## src/rtl/product_accumulator_if.sv

```systemverilog
// rtl/product_accumulator_if.sv - handshake bundle for the product accumulator
// Purpose: groups frame control, the product input stream and the result
//   output stream of the product accumulator into one port.
// Signals:
//   start     frame-start pulse (master -> slave)
//   in_valid  product valid     (master -> slave)
//   in_ready  product accepted  (slave -> master)
//   in_prod   PW-bit product    (master -> slave)
//   out_valid result valid      (slave -> master)
//   out_ready result accepted   (master -> slave)
//   out_sum   AW-bit frame sum  (slave -> master)
//   out_ovf   frame overflowed  (slave -> master)
//   busy      frame in progress (slave -> master)
interface product_accumulator_if #(
  parameter int PW = 8,
  parameter int AW = 16
);
  logic          start;
  logic          in_valid;
  logic          in_ready;
  logic [PW-1:0] in_prod;
  logic          out_valid;
  logic          out_ready;
  logic [AW-1:0] out_sum;
  logic          out_ovf;
  logic          busy;

  modport master (
    output start, in_valid, in_prod, out_ready,
    input  in_ready, out_valid, out_sum, out_ovf, busy
  );

  modport slave (
    input  start, in_valid, in_prod, out_ready,
    output in_ready, out_valid, out_sum, out_ovf, busy
  );
endinterface

```

## src/rtl/product_accumulator.sv

```systemverilog
// rtl/product_accumulator.sv - frame accumulator for multiplier products
// Purpose: sums LEN unsigned PW-bit products per frame into an AW-bit
//   accumulator and presents the total on a valid/ready result port.
// Ports:
//   clk    rising-edge clock
//   rst_n  asynchronous active-low reset
//   bus    product_accumulator_if.slave (start, in_* stream, out_* stream, busy)
// Build option: ACC_SATURATE_EN - clamp the accumulator at 2^AW-1 on carry-out
//   instead of wrapping modulo 2^AW.
module product_accumulator #(
  parameter int PW  = 8,
  parameter int AW  = 16,
  parameter int LEN = 4
) (
  input  logic                  clk,
  input  logic                  rst_n,
  product_accumulator_if.slave  bus
);

  localparam int            CW   = (LEN > 1) ? $clog2(LEN) : 1;
  localparam logic [CW-1:0] LAST = CW'(LEN - 1);

  typedef enum logic [1:0] {
    S_IDLE = 2'd0,
    S_ACC  = 2'd1,
    S_DONE = 2'd2
  } state_t;

  state_t        r_state;
  logic [AW-1:0] r_acc;
  logic [CW-1:0] r_count;
  logic          r_ovf;

  logic [AW:0]   w_sum;
  logic [AW-1:0] w_acc_next;

  // One extra bit so the carry-out is visible for the overflow flag.
  assign w_sum = {1'b0, r_acc} + {{(AW + 1 - PW){1'b0}}, bus.in_prod};

`ifdef ACC_SATURATE_EN
  // Once clamped, any further nonzero add carries again, so the accumulator
  // stays at full scale for the rest of the frame.
  assign w_acc_next = w_sum[AW] ? {AW{1'b1}} : w_sum[AW-1:0];
`else
  assign w_acc_next = w_sum[AW-1:0];
`endif

  always_ff @(posedge clk or negedge rst_n) begin
    if (!rst_n) begin
      r_state <= S_IDLE;
      r_acc   <= '0;
      r_count <= '0;
      r_ovf   <= 1'b0;
    end else begin
      case (r_state)
        S_IDLE: begin
          if (bus.start) begin
            r_acc   <= '0;
            r_count <= '0;
            r_ovf   <= 1'b0;
            r_state <= S_ACC;
          end
        end
        S_ACC: begin
          // in_ready is 1 throughout ACC, so in_valid alone marks acceptance.
          if (bus.in_valid) begin
            r_acc <= w_acc_next;
            r_ovf <= r_ovf | w_sum[AW];
            if (r_count == LAST) begin
              r_state <= S_DONE;
            end else begin
              r_count <= r_count + CW'(1);
            end
          end
        end
        S_DONE: begin
          // start is deliberately not looked at here, even on the handshake.
          if (bus.out_ready) begin
            r_state <= S_IDLE;
          end
        end
        default: r_state <= S_IDLE;
      endcase
    end
  end

  // All outputs come straight from registers; nothing depends on inputs.
  assign bus.in_ready  = (r_state == S_ACC);
  assign bus.out_valid = (r_state == S_DONE);
  assign bus.busy      = (r_state != S_IDLE);
  assign bus.out_sum   = r_acc;
  assign bus.out_ovf   = r_ovf;

endmodule

```

## src/flat_wrapper.sv

```systemverilog
// flat-port wrapper written by rule: the top's interface ports become plain ports
module product_accumulator_flat 
#(
  parameter int PW  = 8,
  parameter int AW  = 16,
  parameter int LEN = 4
)
  (clk, rst_n, bus_start, bus_in_valid, bus_in_prod, bus_out_ready, bus_in_ready, bus_out_valid, bus_out_sum, bus_out_ovf, bus_busy);
  product_accumulator_if #(.PW(PW), .AW(AW)) bus_i ();
  input  logic clk;
  input  logic rst_n;
  input wire logic [$bits(bus_i.start)-1:0] bus_start;
  input wire logic [$bits(bus_i.in_valid)-1:0] bus_in_valid;
  input wire logic [$bits(bus_i.in_prod)-1:0] bus_in_prod;
  input wire logic [$bits(bus_i.out_ready)-1:0] bus_out_ready;
  output wire logic [$bits(bus_i.in_ready)-1:0] bus_in_ready;
  output wire logic [$bits(bus_i.out_valid)-1:0] bus_out_valid;
  output wire logic [$bits(bus_i.out_sum)-1:0] bus_out_sum;
  output wire logic [$bits(bus_i.out_ovf)-1:0] bus_out_ovf;
  output wire logic [$bits(bus_i.busy)-1:0] bus_busy;
  assign bus_i.start = bus_start;
  assign bus_i.in_valid = bus_in_valid;
  assign bus_i.in_prod = bus_in_prod;
  assign bus_i.out_ready = bus_out_ready;
  assign bus_in_ready = bus_i.in_ready;
  assign bus_out_valid = bus_i.out_valid;
  assign bus_out_sum = bus_i.out_sum;
  assign bus_out_ovf = bus_i.out_ovf;
  assign bus_busy = bus_i.busy;
  product_accumulator #(.PW(PW), .AW(AW), .LEN(LEN)) u_core (.clk(clk), .rst_n(rst_n), .bus(bus_i));
endmodule
```

## config.mk

```make
export PLATFORM = asap7
export DESIGN_NAME = product_accumulator_flat
export DESIGN_NICKNAME = d
export VERILOG_FILES = /design/src/rtl/product_accumulator_if.sv /design/src/rtl/product_accumulator.sv /design/src/flat_wrapper.sv
export SDC_FILE = /design/constraint.sdc
export NUM_CORES = 1
export LEC_CHECK = 0
export ABC_AREA = 1
export BUFFER_PORTS_ARGS = -buffer_cell BUFx3_ASAP7_75t_R
export CAP_MARGIN = 30
export CELL_PAD_IN_SITES_DETAIL_PLACEMENT = 0
export CELL_PAD_IN_SITES_GLOBAL_PLACEMENT = 1
export CORE_MARGIN = 1.2
export CORE_UTILIZATION = 44
export CORNER = WC
export DETAILED_ROUTE_END_ITERATION = 7
export PLACE_DENSITY = 0.78
export SYNTH_ARGS = -nofsm -noshare
export SYNTH_HDL_FRONTEND = slang
export SYNTH_SLANG_ARGS = --single-unit
```

## constraint.sdc

```tcl
# times in ps, capacitances in fF
create_clock -name clk -period 520 [get_ports clk]
set_clock_uncertainty 15 [all_clocks]
set_input_delay 104 -clock clk [delete_from_list [all_inputs] [get_ports clk]]
set_output_delay 104 -clock clk [all_outputs]
set_load 1 [all_outputs]
```

## asap7_excerpts/config.mk

```make
# Some lines of asap7/config.mk
# The design's config.mk overrides what is set with ?=.
export DONT_USE_CELLS          = *x1p*_ASAP7* *xp*_ASAP7*
export DONT_USE_CELLS          += SDF* ICG*
export MIN_ROUTING_LAYER       ?= M2
export MIN_CLK_ROUTING_LAYER   ?= M4
export MAX_ROUTING_LAYER       ?= M7
```

## asap7_excerpts/tech.lef

```lef
# Some lines of asap7/lef/asap7_tech_1x_201209.lef
LAYER M2
  TYPE ROUTING ;
  DIRECTION HORIZONTAL ;
  WIDTH 0.018 ;
  PITCH 0.045 0.036 ;
END M2
LAYER M3
  TYPE ROUTING ;
  DIRECTION VERTICAL ;
  PITCH 0.036 ;
  WIDTH 0.018 ;
END M3
LAYER M4
  TYPE ROUTING ;
  DIRECTION HORIZONTAL ;
  PITCH 0.048 ;
  WIDTH 0.024 ;
END M4
LAYER M5
  TYPE ROUTING ;
  DIRECTION VERTICAL ;
  PITCH 0.048 ;
  WIDTH 0.024 ;
END M5
LAYER M6
  TYPE ROUTING ;
  DIRECTION HORIZONTAL ;
  PITCH 0.064 ;
  WIDTH 0.032 ;
END M6
LAYER M7
  TYPE ROUTING ;
  DIRECTION VERTICAL ;
  PITCH 0.064 ;
  WIDTH 0.032 ;
  TYPE ROUTING ;
  DIRECTION VERTICAL ;
END M7
# Some lines of asap7/lef/asap7sc7p5t_28_R_1x_220121a.lef
SITE asap7sc7p5t
  CLASS CORE ;
  SIZE 0.054 BY 0.270 ;
END asap7sc7p5t
```

## asap7_excerpts/setRC.tcl

```tcl
# Some lines of asap7/setRC.tcl
# Resistance in kohm and capacitance in fF, per um of wire. Final timing uses extracted values instead.
set_layer_rc -layer M2 -resistance 4.62311E-02 -capacitance 1.84542E-01
set_layer_rc -layer M3 -resistance 3.63251E-02 -capacitance 1.53955E-01
set_layer_rc -layer M4 -resistance 2.03083E-02 -capacitance 1.89434E-01
set_layer_rc -layer M5 -resistance 1.93005E-02 -capacitance 1.71593E-01
set_layer_rc -layer M6 -resistance 1.18619E-02 -capacitance 1.76146E-01
set_layer_rc -layer M7 -resistance 1.25311E-02 -capacitance 1.47030E-01
set_wire_rc -signal -resistance 3.23151E-02 -capacitance 1.73323E-01
set_wire_rc -clock -resistance 5.13971E-02 -capacitance 1.44549E-01
```

## asap7_excerpts/cells.lib

```liberty
/* Excerpt of the cell library that the flow read, with its values unchanged. Cells: for some kinds
   of gate, the type with the most total area after synthesis (run 1). Some cells of the worst setup
   path after synthesis (run 1) are included. Some of that path's arcs have their delay table, with
   only the index points near the path's slews and loads. Where several tables fit an arc's edges,
   the slowest sets its delay; tables that set no delay on this path are left out. All files have
   the units and conditions of the first. Other cells, attributes and tables are omitted. */
/* asap7/lib/NLDM/asap7sc7p5t_AO_RVT_SS_nldm_211120.lib.gz */
library (asap7sc7p5t_AO_RVT_SS_nldm_211120) {
  delay_model : table_lookup;
  capacitive_load_unit (1,ff);
  leakage_power_unit : "1pW";
  time_unit : "1ps";
  voltage_unit : "1V";
  nom_temperature : 100;
  nom_voltage : 0.63;
  operating_conditions (PVT_0P63V_100C) {
    process : 1;
    temperature : 100;
    voltage : 0.63;
  }
  cell (AOI21x1_ASAP7_75t_R) {
    area : 0.11664;
    leakage_power () {
      value : 1808.77;
    }
    pin (Y) {
      direction : output;
      function : "(!A1 * !B) + (!A2 * !B)";
    }
    pin (A1) {
      direction : input;
      capacitance : 1.02945;
    }
    pin (A2) {
      direction : input;
      capacitance : 0.885352;
    }
    pin (B) {
      direction : input;
      capacitance : 1.06635;
    }
  }
}
/* asap7/lib/NLDM/asap7sc7p5t_INVBUF_RVT_SS_nldm_220122.lib.gz */
library (asap7sc7p5t_INVBUF_RVT_SS_nldm_211120) {
  lu_table_template (delay_template_7x7_x1) {
    variable_1 : input_net_transition;
    variable_2 : total_output_net_capacitance;
  }
  cell (INVx1_ASAP7_75t_R) {
    area : 0.04374;
    leakage_power () {
      value : 707.158;
    }
    pin (Y) {
      direction : output;
      function : "!A";
      timing () {
        related_pin : "A";
        timing_sense : negative_unate;
        timing_type : combinational;
        cell_rise (delay_template_7x7_x1) {
          index_1 ("5, 10");
          index_2 ("0.72, 1.44, 2.88, 5.76");
          values ( \
            "9.93603, 14.6233, 23.8787, 42.3144", \
            "11.7055, 16.4251, 25.6911, 44.1006" \
          );
        }
      }
    }
    pin (A) {
      direction : input;
      capacitance : 0.578766;
    }
  }
}
/* asap7/lib/NLDM/asap7sc7p5t_SEQ_RVT_SS_nldm_220123.lib */
library (asap7sc7p5t_SEQ_RVT_SS_nldm_220123) {
  cell (DFFASRHQNx1_ASAP7_75t_R) {
    area : 0.37908;
    leakage_power () {
      value : 4004.39;
    }
    pin (QN) {
      direction : output;
      function : "IQN";
    }
    pin (CLK) {
      direction : input;
      capacitance : 0.433982;
    }
    pin (D) {
      direction : input;
      capacitance : 0.527811;
    }
    pin (RESETN) {
      direction : input;
      capacitance : 0.704025;
    }
    pin (SETN) {
      direction : input;
      capacitance : 1.02641;
    }
    ff (IQN,IQNN) {
      clear : "!SETN";
      clocked_on : "CLK";
      next_state : "!D";
      preset : "!RESETN";
    }
  }
}
/* asap7/lib/NLDM/asap7sc7p5t_SIMPLE_RVT_SS_nldm_211120.lib.gz */
library (asap7sc7p5t_SIMPLE_RVT_SS_nldm_211120) {
  lu_table_template (delay_template_7x7_x1) {
    variable_1 : input_net_transition;
    variable_2 : total_output_net_capacitance;
  }
  cell (FAx1_ASAP7_75t_R) {
    area : 0.20412;
    pin (CON) {
      direction : output;
      function : "(!A * !B) + (!A * !CI) + (!B * !CI)";
      timing () {
        related_pin : "CI";
        timing_sense : negative_unate;
        timing_type : combinational;
        when : "(!A * B)";
        cell_rise (delay_template_7x7_x1) {
          index_1 ("20, 40, 80");
          index_2 ("0.72, 1.44, 2.88");
          values ( \
            "32.0129, 41.5366, 60.1928", \
            "38.159, 47.5405, 66.3862", \
            "48.9991, 60.1423, 78.7871" \
          );
        }
      }
    }
    pin (SN) {
      direction : output;
      function : "(A * B * !CI) + (A * !B * CI) + (!A * B * CI) + (!A * !B * !CI)";
    }
    pin (A) {
      direction : input;
      capacitance : 1.68142;
    }
    pin (B) {
      direction : input;
      capacitance : 1.83977;
    }
    pin (CI) {
      direction : input;
      capacitance : 1.3961;
    }
  }
  cell (NAND2x1_ASAP7_75t_R) {
    area : 0.08748;
    leakage_power () {
      value : 1019.9;
    }
    pin (Y) {
      direction : output;
      function : "(!A) + (!B)";
    }
    pin (A) {
      direction : input;
      capacitance : 0.924899;
    }
    pin (B) {
      direction : input;
      capacitance : 0.924444;
    }
  }
  cell (NAND3x1_ASAP7_75t_R) {
    area : 0.16038;
    pin (Y) {
      direction : output;
      function : "(!A) + (!B) + (!C)";
      timing () {
        related_pin : "C";
        timing_sense : negative_unate;
        timing_type : combinational;
        cell_rise (delay_template_7x7_x1) {
          index_1 ("20, 40, 80");
          index_2 ("0.72, 1.44");
          values ( \
            "25.7117, 30.7018", \
            "33.1053, 38.0944", \
            "45.269, 51.6593" \
          );
        }
      }
    }
    pin (A) {
      direction : input;
      capacitance : 1.2053;
    }
    pin (B) {
      direction : input;
      capacitance : 1.17111;
    }
    pin (C) {
      direction : input;
      capacitance : 1.11928;
    }
  }
  cell (NOR2x1_ASAP7_75t_R) {
    area : 0.08748;
    leakage_power () {
      value : 1352.53;
    }
    pin (Y) {
      direction : output;
      function : "(!A * !B)";
      timing () {
        related_pin : "B";
        timing_sense : negative_unate;
        timing_type : combinational;
        cell_fall (delay_template_7x7_x1) {
          index_1 ("20, 40, 80");
          index_2 ("0.72, 1.44, 2.88");
          values ( \
            "15.4593, 19.281, 26.4083", \
            "20.5977, 25.8017, 33.9297", \
            "27.8939, 35.2207, 46.3748" \
          );
        }
      }
    }
    pin (A) {
      direction : input;
      capacitance : 0.940205;
    }
    pin (B) {
      direction : input;
      capacitance : 0.955654;
    }
  }
}
```

# == Word-level counts from Yosys, hierarchy flattened ==
# Cells that the tools add are included.
# op_classes
n_reduce_logical,6
n_bitwise,1
mux,15
add_sub_neg,2
n_eq_ne,8
# op_table
operator,n
$mux W16,2
$pmux W16 S2,1
$add A16 B8 Y17,1
$mux W2,7
$ne A2 B2 Y1 const B,4
$reduce_and A4 Y1,2
$pmux W2 S3,1
$eq A2 B2 Y1 const B,2
$pmux W2 S2,1
$reduce_bool A2 Y1,2
$reduce_and A3 Y1,1
$add A2 B1 Y2 const B,1
$eq A2 B1 Y1 const B,1
$logic_not A2 Y1,1
$mux W1,2
$ne A2 B1 Y1 const B,1
$pmux W1 S2,1
$or A1 B1 Y1,1
# totals
out_inout_bits,20
ff_bits,21
input_bits,13

# == Logic depth before layout (Yosys ltp) ==
# Gate-level depths: netlist (run 1).
# depth
ltp_word,4
ltp_mapped,11

# == Worst setup path after synthesis (run 1) ==
# No wires, ideal clock.
# synth_path
path_type,in2reg
start,input port bus_in_prod[0]
end,register u_core.r_acc[12] (netlist: u_core.bus.out_sum[12])
required_time_ps,467.3
arrival_time_ps,433.2
setup_slack_ps,34.2
setup_time_ps,37.7
path_stages,10
path_cell_list,INVx1 NOR2x1 FAx1 INVx1 NAND3x1 NOR2x1 OAI21x1 OAI21x1 AO21x1 AOI21x1
# synth_via
elab_chain_cells,3
# synth_lines
element,line_no,rtl
from (decl),flat_wrapper.sv:14,input wire logic [$bits(bus_i.in_prod)-1:0] bus_in_prod;
$add A16 B8 Y17,product_accumulator.sv:38,"assign w_sum = {1'b0, r_acc} + {{(AW + 1 - PW){1'b0}}, bus.in_prod};"
$mux W16,product_accumulator.sv:66,if (bus.in_valid) begin
$pmux W16 S2,product_accumulator.sv:55,case (r_state)
to (signal assigned),product_accumulator.sv:67,r_acc <= w_acc_next;
to (decl),product_accumulator.sv:30,logic [AW-1:0] r_acc;
# No other way between the ends. The select of a mux whose other input is x is not followed.
# A chain may end at the register's enable or synchronous reset.

# == Worst setup path after layout (run 1) ==
# layout_path
start,register u_core.r_acc[4] (netlist: u_core.bus.out_sum[4])
end,register u_core.r_ovf (netlist: u_core.bus.out_ovf)
# layout_via
elab_chain_cells,4
# layout_lines
element,line_no,rtl
$add A16 B8 Y17,product_accumulator.sv:38,
$or A1 B1 Y1,product_accumulator.sv:68,r_ovf <= r_ovf | w_sum[AW];
$mux W1,product_accumulator.sv:66,
$pmux W1 S2,product_accumulator.sv:55,
to (signal assigned),product_accumulator.sv:68,
to (decl),product_accumulator.sv:32,logic r_ovf;
# No other way between the ends. The select of a mux whose other input is x is not followed.

# == The excerpt's cells in the synthesized netlist (run 1) ==
# synth_cells_by_type
lib_cell,n,total_area_um2
DFFASRHQNx1,21,7.961
NAND2x1,31,2.712
NOR2x1,27,2.362
AOI21x1,14,1.633
INVx1,37,1.618
NAND3x1,2,0.321
FAx1,1,0.204
other types (22),77,8.865
all cells,210,25.675

# == Worst setup path after synthesis (run 1), arc by arc ==
# No wires, ideal clock.
# synth_launch
path_type,in2reg
port_arrival_ps,104.0
# synth_path_arcs
lib_cell,pins,edge_in_out,in_slew_ps,output_load_fF,cell_delay_ps
INVx1,A to Y,fall to rise,0.0,1.86,15.5
NOR2x1,B to Y,rise to fall,29.9,2.35,27.3
FAx1,CI to CON,fall to rise,40.3,2.42,60.4
INVx1,A to Y,rise to fall,102.8,1.07,30.9
NAND3x1,C to Y,fall to rise,33.7,1.34,35.1
NOR2x1,B to Y,rise to fall,41.1,1.02,23.0
OAI21x1,A1 to Y,fall to rise,22.9,2.53,32.2
OAI21x1,A2 to Y,rise to fall,48.5,4.93,40.9
AO21x1,A1 to Y,fall to fall,56.3,1.06,45.8
AOI21x1,B to Y,fall to rise,19.6,0.53,18.1
# synth_capture
arrival_time_ps,433.2
required_time_ps,467.3
setup_slack_ps,34.2

==> impl_summary.md, run 1 <==
Finish
The total inserted antenna cells is 0. At the end of the flow, the number of nets in the layout was 281. The number of filler instances in the final layout is 350. The end-of-flow core utilization is 0.5688. Across the whole layout, storage elements account for 7.961 sq um.

For this run, the number of standard cells in the final layout without fillers is 320. With fillers left out, the area of the finished cells amounts to 31.35 sq um. The fraction of layout instances using a drive strength above 1 is 0.2857. The multi-input logic area is 15.32 sq um.

The layout overhead on the synthesized area is 22.09%.

Pwr
The net switching power figure is 0.09927 mW. After layout, the design draws a total of 0.2156 mW. For this design the ratio of total power to cell area is 6878 nW/um^2.

VDD sags by at most 1334 uV. Of the total power, combinational logic draws 0.627. Summed over all cells, the static leakage comes to 328.8 nW. The switching portion of total power is 0.4604. The clock network fraction of design power is 0.109. The proportion of power drawn by flip-flops and latches is 0.264. The internal power contribution is 0.1160 mW.

Worst setup path
On the worst path, the slowest cell contributes a delay of 134 ps. In this run the critical register-to-register path is launched from u_core.bus.out_sum[4]. The critical path startpoint is u_core.bus.out_sum[4]. The setup slack on the worst flop-to-flop path is 40 ps. The worst register-to-register path has a depth of 10. Data on the critical path arrives at its endpoint at 511 ps.

The signal on the critical path passes through INVx3 > NAND2x1 > AOI21x1 > NOR2x1 > INVx1 > OAI21x1 > OAI21x1 > BUFx2 > NAND3x1 > AOI21x1. STA classifies the critical path endpoint as a flop. The nature of the critical path startpoint is a flop. The maximum net fanout on the critical path is 5. The worst endpoint required time is 551 ps. The combined buffer and inverter count along the critical path is 3.

The cell with the largest stage delay on the worst path is DFFASRHQNx1_ASAP7_75t_R. Grouping stages by cell kind, the critical path spends the most delay in flip-flops. The endpoint of the most critical setup path is u_core.bus.out_ovf. The endpoint identified for the worst register-to-register timing path is u_core.bus.out_ovf. The depth of the critical timing path with buffers and inverters included is 10. The worst setup path is of the reg -> reg kind.

Synthesis
The biggest area contributor in the post-synthesis netlist is DFFASRHQNx1_ASAP7_75t_R. The average cell area after synthesis is 0.1223 sq um. The number of warnings printed during yosys synthesis is 1. The synthesized netlist cell count is 210. Of the synthesized area, sequential elements account for 0.3101. The synthesized design contains 21 register bits. Counting distinct cell types in the post-synthesis netlist gives 29. The cell area that synthesis handed to floorplanning was 25.68 sq um. By area the synthesized netlist is led by DFFASRHQNx1_ASAP7_75t_R (31%), NAND2x1_ASAP7_75t_R (11%), NOR2x1_ASAP7_75t_R (9.2%). Of the post-synthesis cell area, the dominant cell type holds 0.3101.

Clocking
TritonCTS built the clock tree. The maximum buffer depth of the clock tree is 2. The count of cells resized by post-cts repair is 0. The number of post-CTS setup repair buffers is 0.

The TritonCTS sink count is 21. The H-tree depth is 1. The total of hold buffers inserted after clock tree synthesis is 0. In this run, CTS created clock tree buffers numbering 3. Clock-pin slew was measured on the worst setup and hold paths at 63 ps. The cell sitting at the root of the clock tree is a BUFx2_ASAP7_75t_R.

The later pin in the worst-skew pair is clocked with a latency of 73 ps.

Placed design
The number of placed instances with taps included is 316. At the end of routability-driven placement, the weighted congestion stood at 0.5444. Prior to clock tree synthesis, the placed netlist has a worst setup slack of 13.22 ps. Detailed placement ended at an HPWL of 379.4 um. The count of input and output buffers is 32. After detailed placement, the total cell area comes to 30.92 sq um.

Timing
The final worst-path setup slack is 39.96 ps. The shortest clock period the worst path allows after layout is 480.0 ps. The share of the clock period used by the worst path after layout is 0.9232. The worst slew slack as a fraction of its limit is 0.6741. Setup repair after global routing left no endpoint under its margin. The achievable clock frequency is 2083 MHz.

The hold slack is 10.14 ps. At the pin with the least slew margin, the transition time is 104.3 ps. The number of max-slew violations in the final report is 0. The final number of hold-violating endpoints is 0. The number of failing setup endpoints in the final timing report is 0. The sum of negative setup slack is 0 ps.

Floorplan
The die outline width is 10.04 um. The die covers 100.8 sq um. The site row count is 27. In this run the vertical extent of the chip is 10.04 um.

During I/O placement, the number of pins put on the boundary was 33. The starting density of the core is 0.4659. In this run the standard cell core region covers 55.11 sq um.

Routing
The total DRC errors in the routed layout is 0. After detailed routing, the average wire length per cell comes to 1.469 um. The wire length on M2 is 223 um.

The number of nets with antenna violations after routing is 0. The first routing iteration left 45 violations. The routed length on M4 is 25 um.

The detailed-router iteration count before antenna repair is 2. The final layout contains routed wiring with a total length of 470 um. The length of routed M3 wiring is 209 um. The overall via count from detail_route is 1805.

In the routed layout, each cell is associated on average with a via count of 5.641.

GRT
The number of global-route vias before repair is 1684. The overall routing resource usage is 0.06108. The total congestion overflow is 0. The largest net degree at the start of global routing is 22.

The first global-routing pass estimated 784 um of wire.

Status
The run finished with clean final reports.

Flow run
The number of max-cap violations is 0.

Worst hold path
The type of the tightest min-delay check is in -> async.
-- cells in the mapped netlist, drive strengths merged --
| master | number |
|---|---|
| AND2 | 7 |
| AO21 | 6 |
| AO32 | 2 |
| OR3 | 1 |
| OA21 | 3 |
| BUF | 3 |
| XNOR2 | 4 |
| AOI21 | 14 |
| INV | 44 |
| OAI22 | 3 |
| AND3 | 4 |
| OR2 | 1 |
| AO221 | 1 |
| FA | 1 |
| NAND2 | 35 |
| XOR2 | 7 |
| AOI22 | 1 |
| DFFASRHQN | 21 |
| NAND3 | 2 |
| OAI21 | 13 |
| NOR2 | 31 |
| AO22 | 5 |
| TIEHI | 1 |
-- kinds of logic after synthesis --
family,after synthesis,synth area share
AOI/OAI and AO/OA,48,0.2181
xor gates and xnor gates,11,0.06871
adders and majority gates,1,0.007950
buffers and inverters,47,0.09143
DFF,21,0.3101
other,1,0.001704
and+or+nand+nor,81,0.3021
-- flip-flops by register name, indices dropped and copies added, names as in the netlist --
register	count
u_core.r_count	2
u_core.bus.out_ovf	1
u_core.r_state	2
u_core.bus.out_sum	16
-- cells in the final DEF, fill, tap and decap left out, drive strengths merged, types with 3 or more instances in the layout --
cell type	count
DFFASRHQN	21
OAI22	3
OA21	3
OAI21	13
AO22	5
INV	44
AND2	7
AO21	6
NAND2	35
TIEHI	21
AOI21	14
XNOR2	4
AND3	4
NOR2	31
XOR2	7
BUF	39
-- per-layer routing --
metal | share of wire | up-vias | global-route usage
M6 | 0 | 0 | 0
M4 | 0.053 | 16 | 0.01461
M7 | 0 | - | 0
M1 | - | 740 | -
M5 | 0.026 | 0 | 0.01728
M3 | 0.44 | 57 | 0.1108
M2 | 0.47 | 992 | 0.1550
-- cell type report --
class | count | area share
clock buffers | 4 | 0.01349
tie cells | 21 | 0.02930
multi-input cells | 141 | 0.4888
well taps | 54 | 0.05023
repair buffers | 35 | 0.09628
flip-flops and latches | 21 | 0.2540
inverters | 44 | 0.06791
-- power groups by stage --
stage          Clock (mW)  Sequential [mW]  Combinational (mW)
3_3_place_gp            0           0.0578               0.136
5_1_grt            0.0256           0.0579               0.144
3_5_place_dp            0           0.0580               0.136
2_1_floorplan           0           0.0561               0.110
4_1_cts            0.0241           0.0570               0.137
6_report           0.0235           0.0568               0.135
-- how the worst min path moves through the flow --
stage,end,slack [ps],depth (start not counted)
5_1_grt,u_core.r_state[1],5,1
2_1_floorplan,u_core.bus.out_ovf,61,0
6_report,u_core.r_state[1],10,1
3_5_place_dp,u_core.bus.out_ovf,72,1
4_1_cts,u_core.r_state[1],9,1
3_3_place_gp,u_core.bus.out_ovf,72,1
(Power assumes the default switching activity.)
==> run 2, diff against run 1 <==
- CORE_ASPECT_RATIO: unset -> 2
- PLACE_DENSITY: 0.78 -> unset
- PLACE_DENSITY_LB_ADDON: unset -> 0.1
==> run 2 against run 1 <==
Routed wire length up 8.5%. Die area is 2.2% higher. Sequential share of layout area shrank 0.55 points. Global-route usage increased by 0.33 points. Maximum frequency is 1.7% lower. Worst setup slack worse by 8.2 ps. Highest routed layer unchanged.
==> impl_summary.md, run 2 (synthesis results as in run 1) <==
Routing
After detailed routing, the M3 layer carries 300 um of wire. The detailed router placed 1822 vias in this run. After detailed routing, the number of vias per cell comes to 5.297. For this run, design rule violations remaining after detail routing come to 0.

After detailed routing, the total wire length is 510 um. The first TritonRoute pass finished after 2 iterations. The number of nets with antenna violations after routing is 0. For this block, wires on M2 add up to 159 um. The routed wirelength normalized by instance count is 1.483 um. The routed length on M4 is 22 um. In this run, the number of DRC markers left after iteration 0 of detailed routing was 11.

GRT
The number of global-route vias before repair is 1862. The total overflow left after global routing is 0. The overall routing resource usage is 0.06442. The largest net degree at the start of global routing is 22. The wire length of the first global-routing pass is 841 um.

Worst setup path
The nature of the critical path startpoint is a flop. The critical path's largest stage delay is 122 ps. The maximum net fanout on the critical path is 5. By startpoint and endpoint, the worst setup path is classified as reg -> reg. The largest individual stage delay along the critical path comes from the cell DFFASRHQNx1_ASAP7_75t_R.

For the worst setup path, the data required time is 554 ps. The signal on the critical path passes through INVx1 > FAx1 > INVx1 > NAND3x1 > NOR2x1 > OAI21x1 > OAI21x1 > BUFx2 > NAND3x1 > AOI21x1. The data arrival at the endpoint of the critical path is 522 ps. The endpoint kind of the worst setup timing path is a flop.

Clocking
Buffers added to address setup during post-CTS repair amount to 0. The CTS tree is done. TritonCTS created 3 clock buffers.

The count of cells resized by post-cts repair is 0. In this run the clock root is driven by a BUFx2_ASAP7_75t_R. After clock tree synthesis, the clock-pin slew on the worst setup and hold paths is 62 ps.

The maximum buffer depth of the clock tree is 2. The number of hold buffers added after CTS was 0. The H-tree depth is 1. The insertion delay to the later sink of the worst-skew pair is 74 ps. The TritonCTS sink count is 21.

Floorplan
The floorplan step set the die height to 13.20 um. The overall die area is 103.0 sq um. For this configuration, the core starts out at a cell density of 0.4561. After floorplanning, the core was divided into 39 placement rows. The core box area is 56.29 sq um. The number of I/O pins is 33. The die is 7.801 um wide.

Timing
The final number of hold-violating endpoints is 0. The sum of negative setup slack is 0 ps. Hold timing on the final database bottoms out at a slack of 10.32 ps. Setup violations remaining at the end of the flow were counted as 0. The number of max-slew violations in the final report is 0. The shortest clock period the worst path allows after layout is 488.3 ps.

The share of the clock period used by the worst path after layout is 0.9390. The worst slew slack as a fraction of its limit is 0.6711. The pin slew with the least headroom to its limit is 105.2 ps. After layout, the worst setup slack is 31.74 ps.

Setup repair after global routing left no endpoint under its margin. Based on the critical path, the design can be clocked at up to 2048 MHz.

Finish
In the layout the commonest cells are INVx1_ASAP7_75t_R (37), BUFx3_ASAP7_75t_R (32), NAND2x1_ASAP7_75t_R (31), NOR2x1_ASAP7_75t_R (27). The total inserted antenna cells is 0. The most common cell after layout, fill and taps aside is INVx1_ASAP7_75t_R. For this run, the post-layout net count is 281. The flip-flop count of the largest register, all copies and words added is 16. The layout has 323 filler cells. The layout overhead on the synthesized area is 24.82%. The fraction of layout instances using a drive strength above 1 is 0.2857.

Placed design
Routability-driven placement finished with a final weighted congestion of 0.4801. The worst-case setup slack after placement is 12.37 ps. The count of input and output buffers is 32. Detailed placement finished with a half-perimeter wire length of 425.3 um.

Flow run
The number of max-cap violations is 0.

Worst hold path
The type of the tightest min-delay check is in -> async.

Pwr
The power density over the cells is 6750 nW/um^2. The design draws 0.2163 mW. The worst-case IR drop observed on VDD is 3703 uV. The standby leakage power is 329.2 nW.

Status
The flow ran to the end, and the final reports show no timing, DRC or antenna violations.
## run 2: cell counts in the layout (fill, tap and decap cells not counted)
Identical to the previous run, type by type.
## run 2: worst max-delay path: cells and delay by family (launching register included)
kind,cells,cell delay (ps)
AO/OA/AOI/OAI,3,92
flip-flops,1,121
adder cells (fa/ha/maj),1,44
buffers and inverters,3,130
AND/OR/NAND/NOR,3,61
## run 2: power breakdown
group | total, mW | switching (mW) | leakage, nW | internal, mW
registers | 0.0572 | 0.0131 | 42.9 | 0.0441
logic | 0.136 | 0.0748 | 279 | 0.0609
clock network | 0.0231 | 0.0122 | 7.07 | 0.0110
total | 0.216 | 0.100 | 329 | 0.116
## run 2: worst paths after layout
kind,startpoint,endpoint,slack [ps],cells past startpoint
max in group asynchronous,rst_n,u_core.bus.out_sum[9],444,1
min in group clk,bus_out_ready,u_core.r_state[1],38,3
setup / recovery,u_core.bus.out_sum[1],u_core.bus.out_ovf,32,10
hold reg to reg,u_core.bus.out_ovf,u_core.bus.out_ovf,72,1
hold / removal,rst_n,u_core.bus.out_sum[8],10,1
setup reg to reg,u_core.bus.out_sum[1],u_core.bus.out_ovf,32,10
## run 2: routing by layer
layer,vias to the layer above,share of wire,global-route usage
M7,-,0,0
M6,0,0,0
M5,0,0.055,0.03244
M4,26,0.043,0.01067
M3,60,0.59,0.1499
M2,996,0.31,0.1146
M1,740,-,-
## run 2: area by class of cell
cell class / instances / area [sq um] / area share
Clock buffer: 4 / 0.4228 / 0.01319
Sequential cell: 21 / 7.961 / 0.2484
Tie cell: 21 / 0.9185 / 0.02866
Tap cell: 78 / 2.274 / 0.07097
Timing Repair Buffer: 35 / 3.018 / 0.09418
Multi-Input combinational cell: 141 / 15.32 / 0.4782
Inverter: 44 / 2.129 / 0.06642
## run 2: through the flow
stage / util / area [sq um] / cells
final: 0.5693 / 32.05 / 344
after floorplan: - / 26.55 / 230
after global placement: 0.5618 / 31.62 / 340
after global routing: 0.5693 / 32.05 / 344
after CTS: 0.5693 / 32.05 / 344
after detailed placement: 0.5618 / 31.62 / 340
